$ cat src/rtl/dma_defs.sv
// Shared DMA definitions: FSM state encodings used by every bus master.
package dma_defs;

  typedef enum logic [1:0] {
    IDLE  = 2'b00,
    READ  = 2'b01,
    WRITE = 2'b10,
    DONE  = 2'b11
  } dma_state_e;

  // Byte stride between consecutive words.
  localparam int unsigned WORD_BYTES = 4;

endpackage

$ cat src/rtl/dma_copy.sv
// Word-by-word memory-to-memory copy engine with running checksum.
// One word per READ/WRITE pair; RAM read data is combinational.
module dma_copy
  import dma_defs::*;
#(
  parameter int WIDTH = 32,
  parameter int BITS  = 32,
  parameter int CNT_W = 8
) (
  input  logic             clk,
  input  logic             reset,
  input  logic             start,
  input  logic [BITS-1:0]  src_adr,
  input  logic [BITS-1:0]  dst_adr,
  input  logic [CNT_W-1:0] count,
  output logic             busy,
  output logic             done,
  output logic [WIDTH-1:0] checksum,
  output logic             mem_we,
  output logic [BITS-1:0]  mem_adr,
  output logic [WIDTH-1:0] mem_din,
  input  logic [WIDTH-1:0] mem_dout
);

  dma_state_e       state_q, state_d;
  logic [BITS-1:0]  src_q, src_d;
  logic [BITS-1:0]  dst_q, dst_d;
  logic [CNT_W-1:0] cnt_q, cnt_d;
  logic [WIDTH-1:0] buf_q, buf_d;
  logic [WIDTH-1:0] csum_q, csum_d;

  assign checksum = csum_q;

  // State and datapath registers; reset wins over everything, including mid-copy.
  always_ff @(posedge clk) begin
    if (reset) begin
      state_q <= IDLE;
      src_q   <= '0;
      dst_q   <= '0;
      cnt_q   <= '0;
      buf_q   <= '0;
      csum_q  <= '0;
    end else begin
      state_q <= state_d;
      src_q   <= src_d;
      dst_q   <= dst_d;
      cnt_q   <= cnt_d;
      buf_q   <= buf_d;
      csum_q  <= csum_d;
    end
  end

  // Next-state and memory-port decode; outputs are zero outside READ/WRITE.
  always_comb begin
    state_d = state_q;
    src_d   = src_q;
    dst_d   = dst_q;
    cnt_d   = cnt_q;
    buf_d   = buf_q;
    csum_d  = csum_q;
    busy    = 1'b0;
    done    = 1'b0;
    mem_we  = 1'b0;
    mem_adr = '0;
    mem_din = '0;
    case (state_q)
      IDLE: begin
        if (start) begin
          csum_d = '0;
          if (count != '0) begin
            src_d   = src_adr;
            dst_d   = dst_adr;
            cnt_d   = count;
            state_d = READ;
          end else begin
            state_d = DONE;
          end
        end
      end
      READ: begin
        busy    = 1'b1;
        mem_adr = src_q;
        buf_d   = mem_dout;
        csum_d  = csum_q + mem_dout;
        state_d = WRITE;
      end
      WRITE: begin
        busy    = 1'b1;
        mem_we  = 1'b1;
        mem_adr = dst_q;
        mem_din = buf_q;
        // Pointers wrap naturally at 2^BITS; low address bits ride along untouched.
        src_d   = src_q + BITS'(WORD_BYTES);
        dst_d   = dst_q + BITS'(WORD_BYTES);
        cnt_d   = cnt_q - CNT_W'(1);
        state_d = (cnt_q == CNT_W'(1)) ? DONE : READ;
      end
      DONE: begin
        done    = 1'b1;
        state_d = IDLE;
      end
      default: state_d = IDLE;
    endcase
  end

endmodule

$ cat config.mk
export PLATFORM = ihp-sg13g2
export DESIGN_NAME = dma_copy
export DESIGN_NICKNAME = d
export VERILOG_FILES = /design/src/rtl/dma_defs.sv /design/src/rtl/dma_copy.sv
export SDC_FILE = /design/constraint.sdc
export NUM_CORES = 1
export LEC_CHECK = 0
export ABC_AREA = 0
export BUFFER_PORTS_ARGS = -buffer_cell sg13g2_buf_2
export CAP_MARGIN = 20
export CORE_MARGIN = 18
export CORE_UTILIZATION = 30
export CTS_CLUSTER_SIZE = 5
export DETAILED_ROUTE_END_ITERATION = 8
export GPL_ROUTABILITY_DRIVEN = 1
export PLACE_DENSITY = 0.49
export RECOVER_POWER = 50
export SYNTH_ARGS = -nofsm -noshare
export SYNTH_HDL_FRONTEND = slang
export SYNTH_SLANG_ARGS = --single-unit
$ cat constraint.sdc
create_clock -name clk -period 4.45 [get_ports clk]
set_clock_uncertainty 0.2 [all_clocks]
set_input_delay 0.6675 -clock clk [delete_from_list [all_inputs] [get_ports clk]]
set_output_delay 0.6675 -clock clk [all_outputs]
set_load 0.01 [all_outputs]
### Word level (Yosys, flattened, before mapping)

Cells that the tools add are included.

| storage, ports and cells | value |
|---|---|
| bits in registers | 138 |
| output and inout port bits | 99 |
| logic and storage cells | 43 |

| operators by class | value |
|---|---|
| add/sub/neg operators | 4 |
| equal/unequal tests | 6 |
| multiplexer cells | 20 |
| reductions and logical operators | 7 |

Operators by type and width:

| operator | number |
|---|---|
| 32-bit case mux with 2 select lines | 4 |
| 32-bit 2-to-1 mux | 6 |
| 32-bit by 3-bit adder with 32-bit output (second input constant) | 2 |
| 32-bit adder | 1 |
| 8-bit 2-to-1 mux | 2 |
| 8-bit case mux with 2 select lines | 1 |
| 8-bit by 1-bit == test with 1-bit output (second input constant) | 1 |
| 2-bit case mux with 4 select lines | 1 |
| 8-bit nonzero test | 1 |
| 8-bit by 1-bit subtractor with 8-bit output (second input constant) | 1 |
| 2-bit 2-to-1 mux | 3 |
| 2-bit == test (second input constant) | 2 |
| 2-bit inequality test (second input constant) | 2 |
| 2-bit nonzero test | 2 |
| 1-bit 2-to-1 mux | 3 |
| 3-bit AND reduction | 1 |
| 2-bit by 1-bit == test with 1-bit output (second input constant) | 1 |
| 2-bit logical NOT | 1 |
| 2-bit AND reduction | 1 |
| 2-bit OR reduction | 1 |

### Logic depth before layout (Yosys ltp)

Gate-level depths: netlist of the first run.

| depth | value |
|---|---|
| depth after elaboration | 4 |
| mapped depth | 15 |

### Least setup slack after synthesis of the first run

Ideal clock, no wire load.

| path | value |
|---|---|
| path kind | input -> register |
| start | input port mem_dout[9] |
| end | register csum_q[20], in the netlist checksum[20] |
| library setup time | 0.119 ns |
| arrival | 2.184 ns |
| required time | 4.131 ns |
| slack | 1.947 ns |
| cell stages on the path | 13 |
| buffers on the path | 2 |
| cells stage by stage | buf_1 xnor2_1 nor4_2 a221oi_1 buf_1 o21ai_1 o21ai_1 or3_1 a21oi_1 a221oi_1 xor2_1 a21o_1 a21o_1 |

| on the way | value |
|---|---|
| word-level cells in the longest chain between the ends | 2 |

RTL lines:

| item | line | text |
|---|---|---|
| start, declared | dma_copy.sv:22 | `input logic [WIDTH-1:0] mem_dout` |
| 32-bit adder | dma_copy.sv:84 | `csum_d = csum_q + mem_dout;` |
| 32-bit case mux with 2 select lines | dma_copy.sv:66 | `case (state_q)` |
| end signal, assigned | dma_copy.sv:49 | `csum_q <= csum_d;` |
| end, declared | dma_copy.sv:30 | `logic [WIDTH-1:0] csum_q, csum_d;` |

No other way between the ends.
A chain may end at the register's enable or synchronous reset.

### Worst setup path in the final report of the first run

| path | value |
|---|---|
| start | register state_q[1] |
| end | output port mem_adr[10] |

| on the way | value |
|---|---|
| word-level cells in the longest chain between the ends | 2 |
| elaborated cells on any way between the ends | 3 |

RTL lines:

| item | line | text |
|---|---|---|
| start, declared | dma_copy.sv:25 | `dma_state_e state_q, state_d;` |
| start signal, assigned | dma_copy.sv:44 | `state_q <= state_d;` |
| 2-bit == test or 2-bit by 1-bit == test with 1-bit output (tied branches) | dma_copy.sv:66 |  |
| 32-bit case mux with 2 select lines * | dma_copy.sv:66 |  |
| end, declared | dma_copy.sv:20 | `output logic [BITS-1:0] mem_adr,` |

Every way passes the cells marked *; elsewhere a longest branch is shown, timed or not.

==> results of run 1 <==
-- cells by family after synthesis --
| kind of cell | synth area share |
|---|---|
| AND/OR/NAND/NOR | 0.246 |
| AO/OA/AOI/OAI | 0.243 |
| buffers and inverters | 0.0968 |
| flip-flops | 0.379 |
| XOR/XNOR | 0.0293 |
| multiplexers | 0.00508 |
| other | 0.000406 |
-- metal layers --
metal / global-route usage / share of wire / up-vias
Metal5: 0 / 0 / -
Metal4: 0 / 0.013 / 0
Metal3: 0.124 / 0.44 / 121
Metal2: 0.195 / 0.55 / 4502
Metal1: - / - / 5376
-- flip-flops by register name (all words and copies together), names as in the netlist --
signal and flops:
cnt_q 8, checksum 32, state_q 2, buf_q 32, dst_q 32, src_q 32
-- final cells by class --
| cell class | instances | area (µm²) |
|---|---|---|
| Timing Repair Buffer | 323 | 2630 |
| Fill cell | 3949 | 37100 |
| Sequential cell | 138 | 6760 |
| Inverter | 92 | 501 |
| Multi-Input combinational cell | 983 | 9340 |
| Tie cell | 138 | 1000 |
| Clock inverter | 10 | 54.4 |
| Clock buffer | 49 | 1500 |
-- cell usage in the layout, fill, tap and decap left out, types with 33 or more instances in the layout --
master	count
buf_1	166
buf_2	157
nand2_1	149
nor2_1	144
dfrbpq_1	138
tiehi	138
o21ai_1	136
a22oi_1	109
a21oi_1	109
inv_1	102
and2_1	59
a21o_1	41
nor3_1	37
buf_8	33
-- power by group through the flow --
stage	combinational (µW)	clock [µW]	sequential (µW)
2_1_floorplan	292	0	1820
3_3_place_gp	413	0	1850
3_5_place_dp	416	0	1850
4_1_cts	418	1600	1840
5_1_grt	467	1670	1850
6_report	410	1580	1840
-- metrics by stage --
stage / power [µW] / cell area (µm²) / utilization
after global placement: 2260 / 20300 / 0.346
final: 3820 / 21800 / 0.370
after global routing: 3990 / 21800 / 0.370
after detailed placement: 2270 / 20300 / 0.346
after CTS: 3860 / 21900 / 0.372
after floorplan: 2120 / 18900 / -
-- worst max-delay path, cell delays in order, from the launching register on --
cell	delay, ns
dfrbpq_1	0.23
nand2b_1	0.09
inv_1	0.22
buf_1	0.26
buf_1	0.23
buf_1	0.20
buf_1	0.18
a22oi_1	0.15
inv_1	0.06
buf_2	0.09
-- worst paths after layout --
check | from | to | depth (start not counted)
max | state_q[1] | mem_adr[10] | 9
min reg2reg | buf_q[25] | buf_q[25] | 2
min | buf_q[25] | buf_q[25] | 2
max reg2reg | dst_q[3] | dst_q[31] | 11
==> impl_results.md, run 1 <==
* Status: complete, but fails checks
* Failing checks: max-fanout violations
* Int Pwr at 3010 µW
* Worst setup margin at ~1.5 ns
* Synthesis-to-finish area growth at 22.0%
* Synth Instances at between 1,000 and 1,500
* Setup crit end kind: primary output
* Final hold slack at 0.0942 ns
* TNS Setup at 0 ns
* Crit path launch type: flop
* Cell taking the most area after synthesis: dfrbpq_1
* Flop pwr share at 0.481
* DRT Pass-1 Iters at 5
* Clk buf depth at 3
* Post-CTS setup buffer count at 0
* Critical path class: reg2out
* Max-fanout violation count at 1
* Maximum vdd ir drop at 9220 µV
* Switching Power at 810 µW
* Min-delay worst type: reg2reg
* CP required at 3.58 ns
* CTS tree: built
* Top cells by count, synth: 149 x nand2_1, 144 x nor2_1, 138 x buf_1, 138 x dfrbpq_1, 136 x o21ai_1
* Clk Latency, worst-skew pair at between 0.3 and 0.4 ns
* Share of layout cells above drive strength 1 at 0.123
* Logic gate share of total power at 0.107
* Worst-path fanout max at 8
* Post-DP HPWL at 37.1 mm
* Post-route minimum period at 2.96 ns
* Vias per Instance at 5.77
* Routed length on Metal3 at 20.5 mm
* Achievable frequency at between 0.3 and 0.4 GHz
* Initial antenna violation count at 0
* Hold_buf cts at 0
* First-pass GRT wire length at 71.2 mm
* Routed vias at 9,999
* DIE WIDTH at 280 µm
* Crit share post-route at 0.666
* Post-CTS Resized at 0
* Initial core utilization at 0.303
* #FFs+latches synth at 138
* Power per cell area at 175 nW/µm²
* Top-count cell post-synth: nand2_1
* Total gr overflow at 0
* Post-Layout Cell Count at approximately 1,700
* Tap cells at 0
* Core Region at between 50,000 and 60,000 µm²
* Switching Share at 0.212
* Post-synthesis sequential area ratio at 0.379
* DR iter-0 viols at ~500
* Worst EP arrival at 2.10 ns
* Die area at 78,400 µm²
* Residual DRC at 0
* Worst-path clk slew at ~0.03 ns
* Hold Violations, Final at 0
* Largest net degree at the start of global routing at 17
* H-tree Lvls at 5
* Tot GR Track Use at 0.0780
* Total inserted antenna cells at 0
* Post-Syn Area per Cell at roughly 13 µm²
* Max Slew Vio Count at 0
* IO buf count at 205
* Clock network power share at 0.412
* Synth warn at 1
* Clk root buf: buf_8
* Worst slew pin tran at roughly 0.53 ns
* Synth top area share at 0.379
* Synth Flop Type: dfrbpq_1
* # setup viols final at 0
* Chip Height at 280 µm
* Cell variety after synth at 36
* Slew headroom at 0.788
* Post-Syn Area at approximately 18,000 µm²
* Avg WL per Cell at 27.0 µm
* Top cells by area, synth: dfrbpq_1 38%, o21ai_1 6.9%, a22oi_1 6.6%, nand2_1 6.1%, nor2_1 5.9%
* Row cnt at 64
* Post-DRT Antenna Nets at 0
* Worst slack, placed at 1.48 ns
* I/O pin count at 206
* Max Cap Violations at 0
* Setup repair after global routing missed its margin: false
* Clock sinks at 138
* Number of global-route vias before repair at 10,300
* Inst Count DP at between 1,500 and 2,000
* CTS Buf Count at 49
* R2r setup slk at 1.73 ns
* Leak at 2.39 µW
* Global placer's final weighted congestion at 0.520
* Total Wirelength at 46.9 mm
* Metal2 WL at 25.8 mm
* Nets@finish at 1,832
* DR WL Metal4 at 630 µm
(Power assumes the default switching activity.)
==> run 2: changes to the inputs <==
--- a/config.mk
+++ b/config.mk
@@ -5,7 +5,7 @@
 export SDC_FILE = /design/constraint.sdc
 export NUM_CORES = 1
 export LEC_CHECK = 0
-export ABC_AREA = 0
+export ABC_AREA = 1
 export BUFFER_PORTS_ARGS = -buffer_cell sg13g2_buf_2
 export CAP_MARGIN = 20
 export CORE_MARGIN = 18
@@ -13,7 +13,7 @@
 export CTS_CLUSTER_SIZE = 5
 export DETAILED_ROUTE_END_ITERATION = 8
 export GPL_ROUTABILITY_DRIVEN = 1
-export PLACE_DENSITY = 0.49
+export PLACE_DENSITY = 0.5
 export RECOVER_POWER = 50
 export SYNTH_ARGS = -nofsm -noshare
 export SYNTH_HDL_FRONTEND = slang
==> constraint.sdc (replaced) <==
create_clock -name clk -period 2.8 [get_ports clk]
set_clock_uncertainty 0.2 [all_clocks]
set_input_delay 0.42 -clock clk [delete_from_list [all_inputs] [get_ports clk]]
set_output_delay 0.42 -clock clk [all_outputs]
set_load 0.01 [all_outputs]
==> run 2 against run 1 <==
  * The run ends with max-fanout violations, negative setup slack unresolved
  * Critical path depth rose by 27
  * Count of clock-buffer cells in the layout unchanged
  * Clock power is 57% higher
  * Total power increased by 63%
  * Critical endpoint is now dst_q[30]
==> impl_results.md, run 2 <==
* Status: complete, but fails checks
* Failing checks: max-fanout violations, negative setup slack
* Crit share post-route at 1.11
* #FFs+latches synth at 138 (unchanged)
* Row cnt at 61 (-4.7%)
* Metal2 Use GR at 0.179 (-0.0162)
* Worst-path clk slew at 0.03 ns (about the same)
* Achievable frequency at 0.323 GHz
* Leak at 2.03 µW (-15%)
* Worst setup margin at -0.294 ns (-1.78 ns)
* DRT Pass-1 Iters at 5 (unchanged)
* # setup viols final at 12 (+12)
* R2r endpoint: dst_q[30]
* Clk buf depth at 3 (unchanged)
* Int Pwr at 4920 µW (+63%)
* Post-synthesis sequential area ratio at 0.413 (+0.0347)
* Filler Cell Count at 3,542 (-10%)
* Util after Layout at 0.420 (+0.0503)
* Clock network power share at 0.396 (-0.016)
* Post-Syn Area at 16,400 µm² (-8.4%)
* Slew headroom at 0.789 (+0.00138)
* Total Wirelength at 42.8 mm (-8.8%)
* CTS tree: built
* Largest net degree at the start of global routing at 17 (unchanged)
* CTS Buf Count at 49 (unchanged)
* Synthesis-to-finish area growth at 38.0%
* Worst-path fanout max at 3 (-5)
* I/O pin count at 206 (unchanged)
* Leading cell type in the layout, fill and taps excluded: buf_1
* Chip Height at 270 µm (-3.7%)
* Hold Violations, Final at 0 (unchanged)
* Tot GR Track Use at 0.0762 (-0.00182)
* Post-Syn Area per Cell at 13.2 µm² (+0.81%)
* Core Region at 53,700 µm² (-8.8%)
* GR Layer Usage Metal4 at 0.000593 (+0.000593)
* Most frequent cells in the layout: 339 x buf_1, 175 x nand2_1, 174 x buf_2
* DR iter-0 viols at 423 (-18%)
* Setup repair after global routing missed its margin: true
* Tap cells at 0 (unchanged)
* Post-DP HPWL at 33.0 mm (-11%)
* Maximum vdd ir drop at 16,300 µV (+77%)
* IO buf count at 205 (unchanged)
* Power per cell area at 277 nW/µm² (+58%)
* Worst Setup EP: dst_q[30]
* Total inserted antenna cells at 0 (unchanged)
* Worst EP arrival at 3.14 ns (+1.04 ns)
* Post-DRT Antenna Nets at 0 (unchanged)
* Max Cap Violations at 0 (unchanged)
* Top cells by count, synth: 191 x nand2_1, 169 x a21oi_1, 149 x inv_1
* Switching Power at 1330 µW (+64%)
* Worst slew pin tran at 0.528 ns (-0.00346 ns)
* Family with the most delay on the worst path: simple AND/OR/NAND/NOR gates
* Post-route minimum period at 3.09 ns
* CP startpoint: dst_q[2]
* Max-fanout violation count at 1 (unchanged)
* Initial antenna violation count at 0 (unchanged)
* R2r setup slk at -0.29 ns (-2.02 ns)
* Number of global-route vias before repair at 10,000 (-2.5%)
* Top-count cell post-synth: nand2_1
* Clk root buf: buf_8
* GRT Max-Usage Layer: Metal2
* Metal3 usage at 0.130 (+0.00610)
* Critical path class: reg2reg
* R2R cell count at 36 (+25)
* Cell variety after synth at 31 (-14%)
* DIE WIDTH at 270 µm (-3.7%)
* Nets@finish at 1,988 (+8.5%)
* Synth Instances at 1,242 (-9.1%)
* Avg WL per Cell at 22.6 µm (-16%)
* Synth top area share at 0.413 (+0.0347)
* Clock sinks at 138 (unchanged)
* H-tree Lvls at 5 (unchanged)
* Flop pwr share at 0.478 (-0.003)
* Post-Layout Cell Count at 1,889 (+9.0%)
* Initial core utilization at 0.305 (+0.00137)
* Logic gate share of total power at 0.125 (+0.018)
* Total gr overflow at 0 (unchanged)
* Reg-to-reg critical path startpoint: dst_q[2]
* CP required at 2.84 ns (-0.74 ns)
* Max incr delay on CP at 0.18 ns (-0.08 ns)
* Multi-input logic area at 8230 µm² (-12%)
* First-pass GRT wire length at 65.4 mm (-8.2%)
* TNS Setup at -1.75 ns (-1.75 ns)
* Min-delay worst type: in2reg
* Vias per Instance at 5.15 (-11%)
* Critical Path Stages at 36 (+27)
* Share of layout cells above drive strength 1 at 0.175 (+0.0517)
* Setup crit end kind: flop
* Most Frequent Cell on Critical Path: nor2_2
* Clk Latency, worst-skew pair at 0.37 ns (about the same)
* Routed vias at 9,720 (-2.8%)
* Synth Flop Type: dfrbpq_1
* Inst Count DP at 1,703 (+1.7%)
* Worst path bufs/invs at 10 (+3)
* Cell taking the most area after synthesis: dfrbpq_1
* Top cells by area, synth: dfrbpq_1 41%, a21oi_1 9.4%, nand2_1 8.5%, o21ai_1 8.1%, inv_1 5.0%
* Crit path launch type: flop
* Die area at 72,600 µm² (-7.4%)
* Residual DRC at 0 (unchanged)
* Reg area at 6770 µm² (about the same)
* Switching Share at 0.212 (+0.000342)
* Critical Path Slowest Stage Cell: dfrbpq_1
* Max Slew Vio Count at 0 (unchanged)
* Global placer's final weighted congestion at 0.535 (+2.7%)
* Synth warn at 1 (unchanged)
==> run 2: cell count changes after synthesis, sizes merged, moves of 58 or more <==
cell   delta
a22oi   -109
buf      -86
nand2    +73
inv      +67
a21oi    +60
and2     -58
==> run 2: metal layers <==
layer / routed length (µm) / up-vias
Metal5: 30 / -
Metal1: - / 5326
Metal4: 563 / 3
Metal3: 19700 / 112
Metal2: 22500 / 4279
==> run 2: tightest hold or removal path, stage by stage <==
cell and delay, ns:
buf_2 0.07, inv_1 0.03, a21oi_1 0.05
==> run 2: metrics by stage <==
| stage | cell area (µm²) | hold slack (ns) | total power, µW | setup slack [ns] |
|---|---|---|---|---|
| after floorplan | 17400 | 0.0660 | 3480 | -0.000407 |
| after global placement | 20000 | 0.0777 | 3770 | -0.243 |
| after detailed placement | 20000 | 0.0800 | 3780 | -0.277 |
| after CTS | 22400 | 0.000902 | 6300 | -0.106 |
| after global routing | 22600 | 0.00148 | 6530 | -0.582 |
| final | 22600 | 0.0315 | 6250 | -0.294 |
==> run 2: cell type report <==
class / count / area share
Clock buffer: 49 / 0.0666
Clock inverter: 10 / 0.00241
Inverter: 159 / 0.0394
Multi-Input combinational cell: 877 / 0.365
Sequential cell: 138 / 0.300
Tie cell: 138 / 0.0444
Timing Repair Buffer: 518 / 0.183
==> run 2: worst min-delay path by stage <==
stage                       startpoint        end  slack [ns]  cells past startpoint
after floorplan               dst_q[1]   dst_q[1]        0.07                      2
after global placement        dst_q[0]   dst_q[0]        0.08                      2
after detailed placement      dst_q[0]   dst_q[0]        0.08                      2
after CTS                 mem_dout[19]  buf_q[19]      0.0009                      3
after global routing      mem_dout[16]  buf_q[16]       0.001                      3
final                     mem_dout[19]  buf_q[19]        0.03                      3
==> run 2: cells by family after synthesis <==
logic type	count (synthesis)	synth area share
AOI/OAI and AO/OA	378	0.226
xor gates and xnor gates	32	0.0284
buffers and inverters	226	0.0892
DFF	138	0.413
other	1	0.000444
and+or+nand+nor	467	0.242
==> run 2: power by group through the flow <==
| stage | sequential (µW) | clock [µW] | combinational, µW |
|---|---|---|---|
| 5_1_grt | 3010 | 2630 | 889 |
| 3_5_place_dp | 3010 | 0 | 769 |
| 4_1_cts | 2990 | 2530 | 775 |
| 6_report | 2990 | 2480 | 783 |
| 2_1_floorplan | 2990 | 0 | 489 |
| 3_3_place_gp | 3010 | 0 | 767 |
==> run 2: what timing repair did <==
item / in CTS / in global routing
gates cloned: 0 / 0
resized for setup: 6 / 37
setup endpoints to repair: 7 / 42
endpoints found under the hold margin: 2 / 1
setup buffers: 102 / 58
pin swaps: 2 / 28
hold buffers: 2 / 1
==> run 3: changes to the inputs <==
--- a/config.mk
+++ b/config.mk
@@ -13,6 +13,7 @@
 export CTS_CLUSTER_SIZE = 5
 export DETAILED_ROUTE_END_ITERATION = 8
 export GPL_ROUTABILITY_DRIVEN = 1
+export HOLD_SLACK_MARGIN = 0.05
 export PLACE_DENSITY = 0.5
 export RECOVER_POWER = 50
 export SYNTH_ARGS = -nofsm -noshare
==> run 3 against run 2 <==
  * The flow still finishes with violations (max-fanout violations, negative setup slack)
  * Worst setup slack worse by 0.021 ns
  * Maximum frequency fell by 0.68%
  * Design area increased by 2.4%
  * Hold slack better by 0.033 ns
  * Non-clock buffer count up 33
  * Total power rose by 0.55%
  * Global-route usage about the same
  * Largest cell class unchanged
==> impl_results.md, run 3 (same netlist as run 2, synthesis figures left out) <==
* Status: complete, but fails checks
* Failing checks: max-fanout violations, negative setup slack
* Post-Layout Cell Count at 1,922 (+1.7%)
* Clock network power share at 0.395 (about the same)
* Clock sinks at 138 (unchanged)
* Routed vias at 9,840 (+1.2%)
* H-tree Lvls at 5 (unchanged)
* Switching Share at 0.212 (+0.000300)
* Total inserted antenna cells at 0 (unchanged)
* Post-route minimum period at 3.12 ns (+0.0213 ns)
* Largest net degree at the start of global routing at 17 (unchanged)
* CP required at 2.84 ns (about the same)
* CTS Buf Count at 49 (unchanged)
* DR iter-0 viols at 402 (-5.0%)
* Worst setup margin at -0.316 ns (-0.0213 ns)
* Avg WL per Cell at 22.4 µm (-1.2%)
* Initial antenna violation count at 0 (unchanged)
* TNS Setup at -1.78 ns (-0.0306 ns)
* Number of global-route vias before repair at 10,200 (+1.5%)
* Global placer's final weighted congestion at 0.535 (unchanged)
* Total Wirelength at 43.0 mm (+0.51%)
* Max Cap Violations at 0 (unchanged)
* Crit share post-route at 1.11 (+0.00762)
* Tot Pwr at 6280 µW (+0.55%)
* Logic gate share of total power at 0.129 (+0.004)
* Core Region at 53,700 µm² (unchanged)
* DIE WIDTH at 270 µm (unchanged)
* Post-DRT Antenna Nets at 0 (unchanged)
* Crit path launch type: flop
* # setup viols final at 12 (unchanged)
* Max Slew Vio Count at 0 (unchanged)
* Chip Height at 270 µm (unchanged)
* Min-delay worst type: in2reg
* Slew headroom at 0.777 (-0.0127)
* DRT Pass-1 Iters at 4 (-1)
* Worst slack, placed at -0.277 ns (unchanged)
* Max-fanout violation count at 1 (unchanged)
* Max incr delay on CP at 0.20 ns (+0.02 ns)
* Flop pwr share at 0.476 (-0.002)
* Row cnt at 61 (unchanged)
* IO buf count at 205 (unchanged)
* Worst EP arrival at 3.16 ns (+0.02 ns)
* Total gr overflow at 0 (unchanged)
* Residual DRC at 0 (unchanged)
* Final hold slack at 0.0646 ns (+0.0331 ns)
* Synthesis-to-finish area growth at 41.3%
* Setup crit end kind: flop
* I/O pin count at 206 (unchanged)
* Setup repair after global routing missed its margin: true
* Switching Power at 1330 µW (+0.70%)
* First-pass GRT wire length at 65.8 mm (+0.68%)
* Inst Count DP at 1,703 (unchanged)
* Critical Path Slowest Stage Cell: dfrbpq_1
* Int Pwr at 4950 µW (+0.52%)
* Hold Violations, Final at 0 (unchanged)
* Tot GR Track Use at 0.0764 (+0.000157)
* Vias per Instance at 5.12 (-0.50%)
* Leading cell type in the layout, fill and taps excluded: buf_1
* Worst-path clk slew at 0.03 ns (about the same)
* Maximum vdd ir drop at 16,300 µV (about the same)
* CTS tree: built
* Critical path class: reg2reg
* Clk buf depth at 3 (unchanged)
* Achievable frequency at 0.321 GHz (-0.68%)
* Share of layout cells above drive strength 1 at 0.173 (-0.00249)
* Leak at 2.01 µW (-1.0%)
* Clk Latency, worst-skew pair at 0.37 ns (about the same)
* Tap cells at 0 (unchanged)
* Nets@finish at 2,021 (+1.7%)
* Most frequent cells in the layout: 337 x buf_1, 175 x nand2_1, 175 x buf_2
* Worst-path fanout max at 4 (+1)
* Most Frequent Cell on Critical Path: buf_1
* Worst slew pin tran at 0.560 ns (+0.0317 ns)
* Initial core utilization at 0.305 (unchanged)
* Power per cell area at 272 nW/µm² (-1.8%)
* Clk root buf: buf_8
* Post-DP HPWL at 33.0 mm (unchanged)
* Die area at 72,600 µm² (unchanged)
-- run 3: power groups by stage --
stage	combinational (µW)	clock [µW]	sequential [µW]
3_5_place_dp	769	0	3010
3_3_place_gp	767	0	3010
6_report	813	2480	2990
2_1_floorplan	489	0	2990
4_1_cts	805	2530	2990
5_1_grt	920	2630	3010
-- run 3: layer usage --
layer	GRT usage	routed length (µm)	vias up
Metal1	-	-	5396
Metal2	0.181	22700	4335
Metal3	0.129	19700	109
Metal4	0.000948	611	0
Metal5	0	0	-
-- run 3: final cells by class --
type	count	area (µm²)
fillers	3502	30600
multi-input cells	877	8230
flip-flops and latches	138	6770
repair buffers	551	4680
clock buffers	49	1500
tie cells	138	1000
inverters	159	889
clock inverters	10	54.4
-- run 3: stage by stage --
step	util	area [µm²]
final	0.431	23100
after global routing	0.431	23100
after CTS	0.427	22900
after detailed placement	0.373	20000
after global placement	0.373	20000
after floorplan	-	17400
-- run 3: final timing paths --
kind	from	depth (start not counted)	to	slack, ns
hold / removal	mem_dout[29]	3	buf_q[29]	0.06
setup reg to reg	checksum[1]	36	checksum[3]	-0.32
hold reg to reg	dst_q[1]	2	dst_q[1]	0.09
setup / recovery	checksum[1]	36	checksum[3]	-0.32
-- run 3: what timing repair did --
item                                   4_1_cts  5_1_grt
resized for setup                            6       38
endpoints found under the hold margin       36        1
setup buffers                              102       58
hold buffers                                36        1
pin swaps                                    2       28
setup endpoints to repair                    7       42
cloned                                       0        0
-- run 3: critical path, delay by kind of cell, from the launching register on --
kind / cells / cell delay [ns]
buffers and inverters: 30 / 2.10
AO/OA/AOI/OAI: 3 / 0.24
flip-flops: 1 / 0.20
AND/OR/NAND/NOR: 3 / 0.26
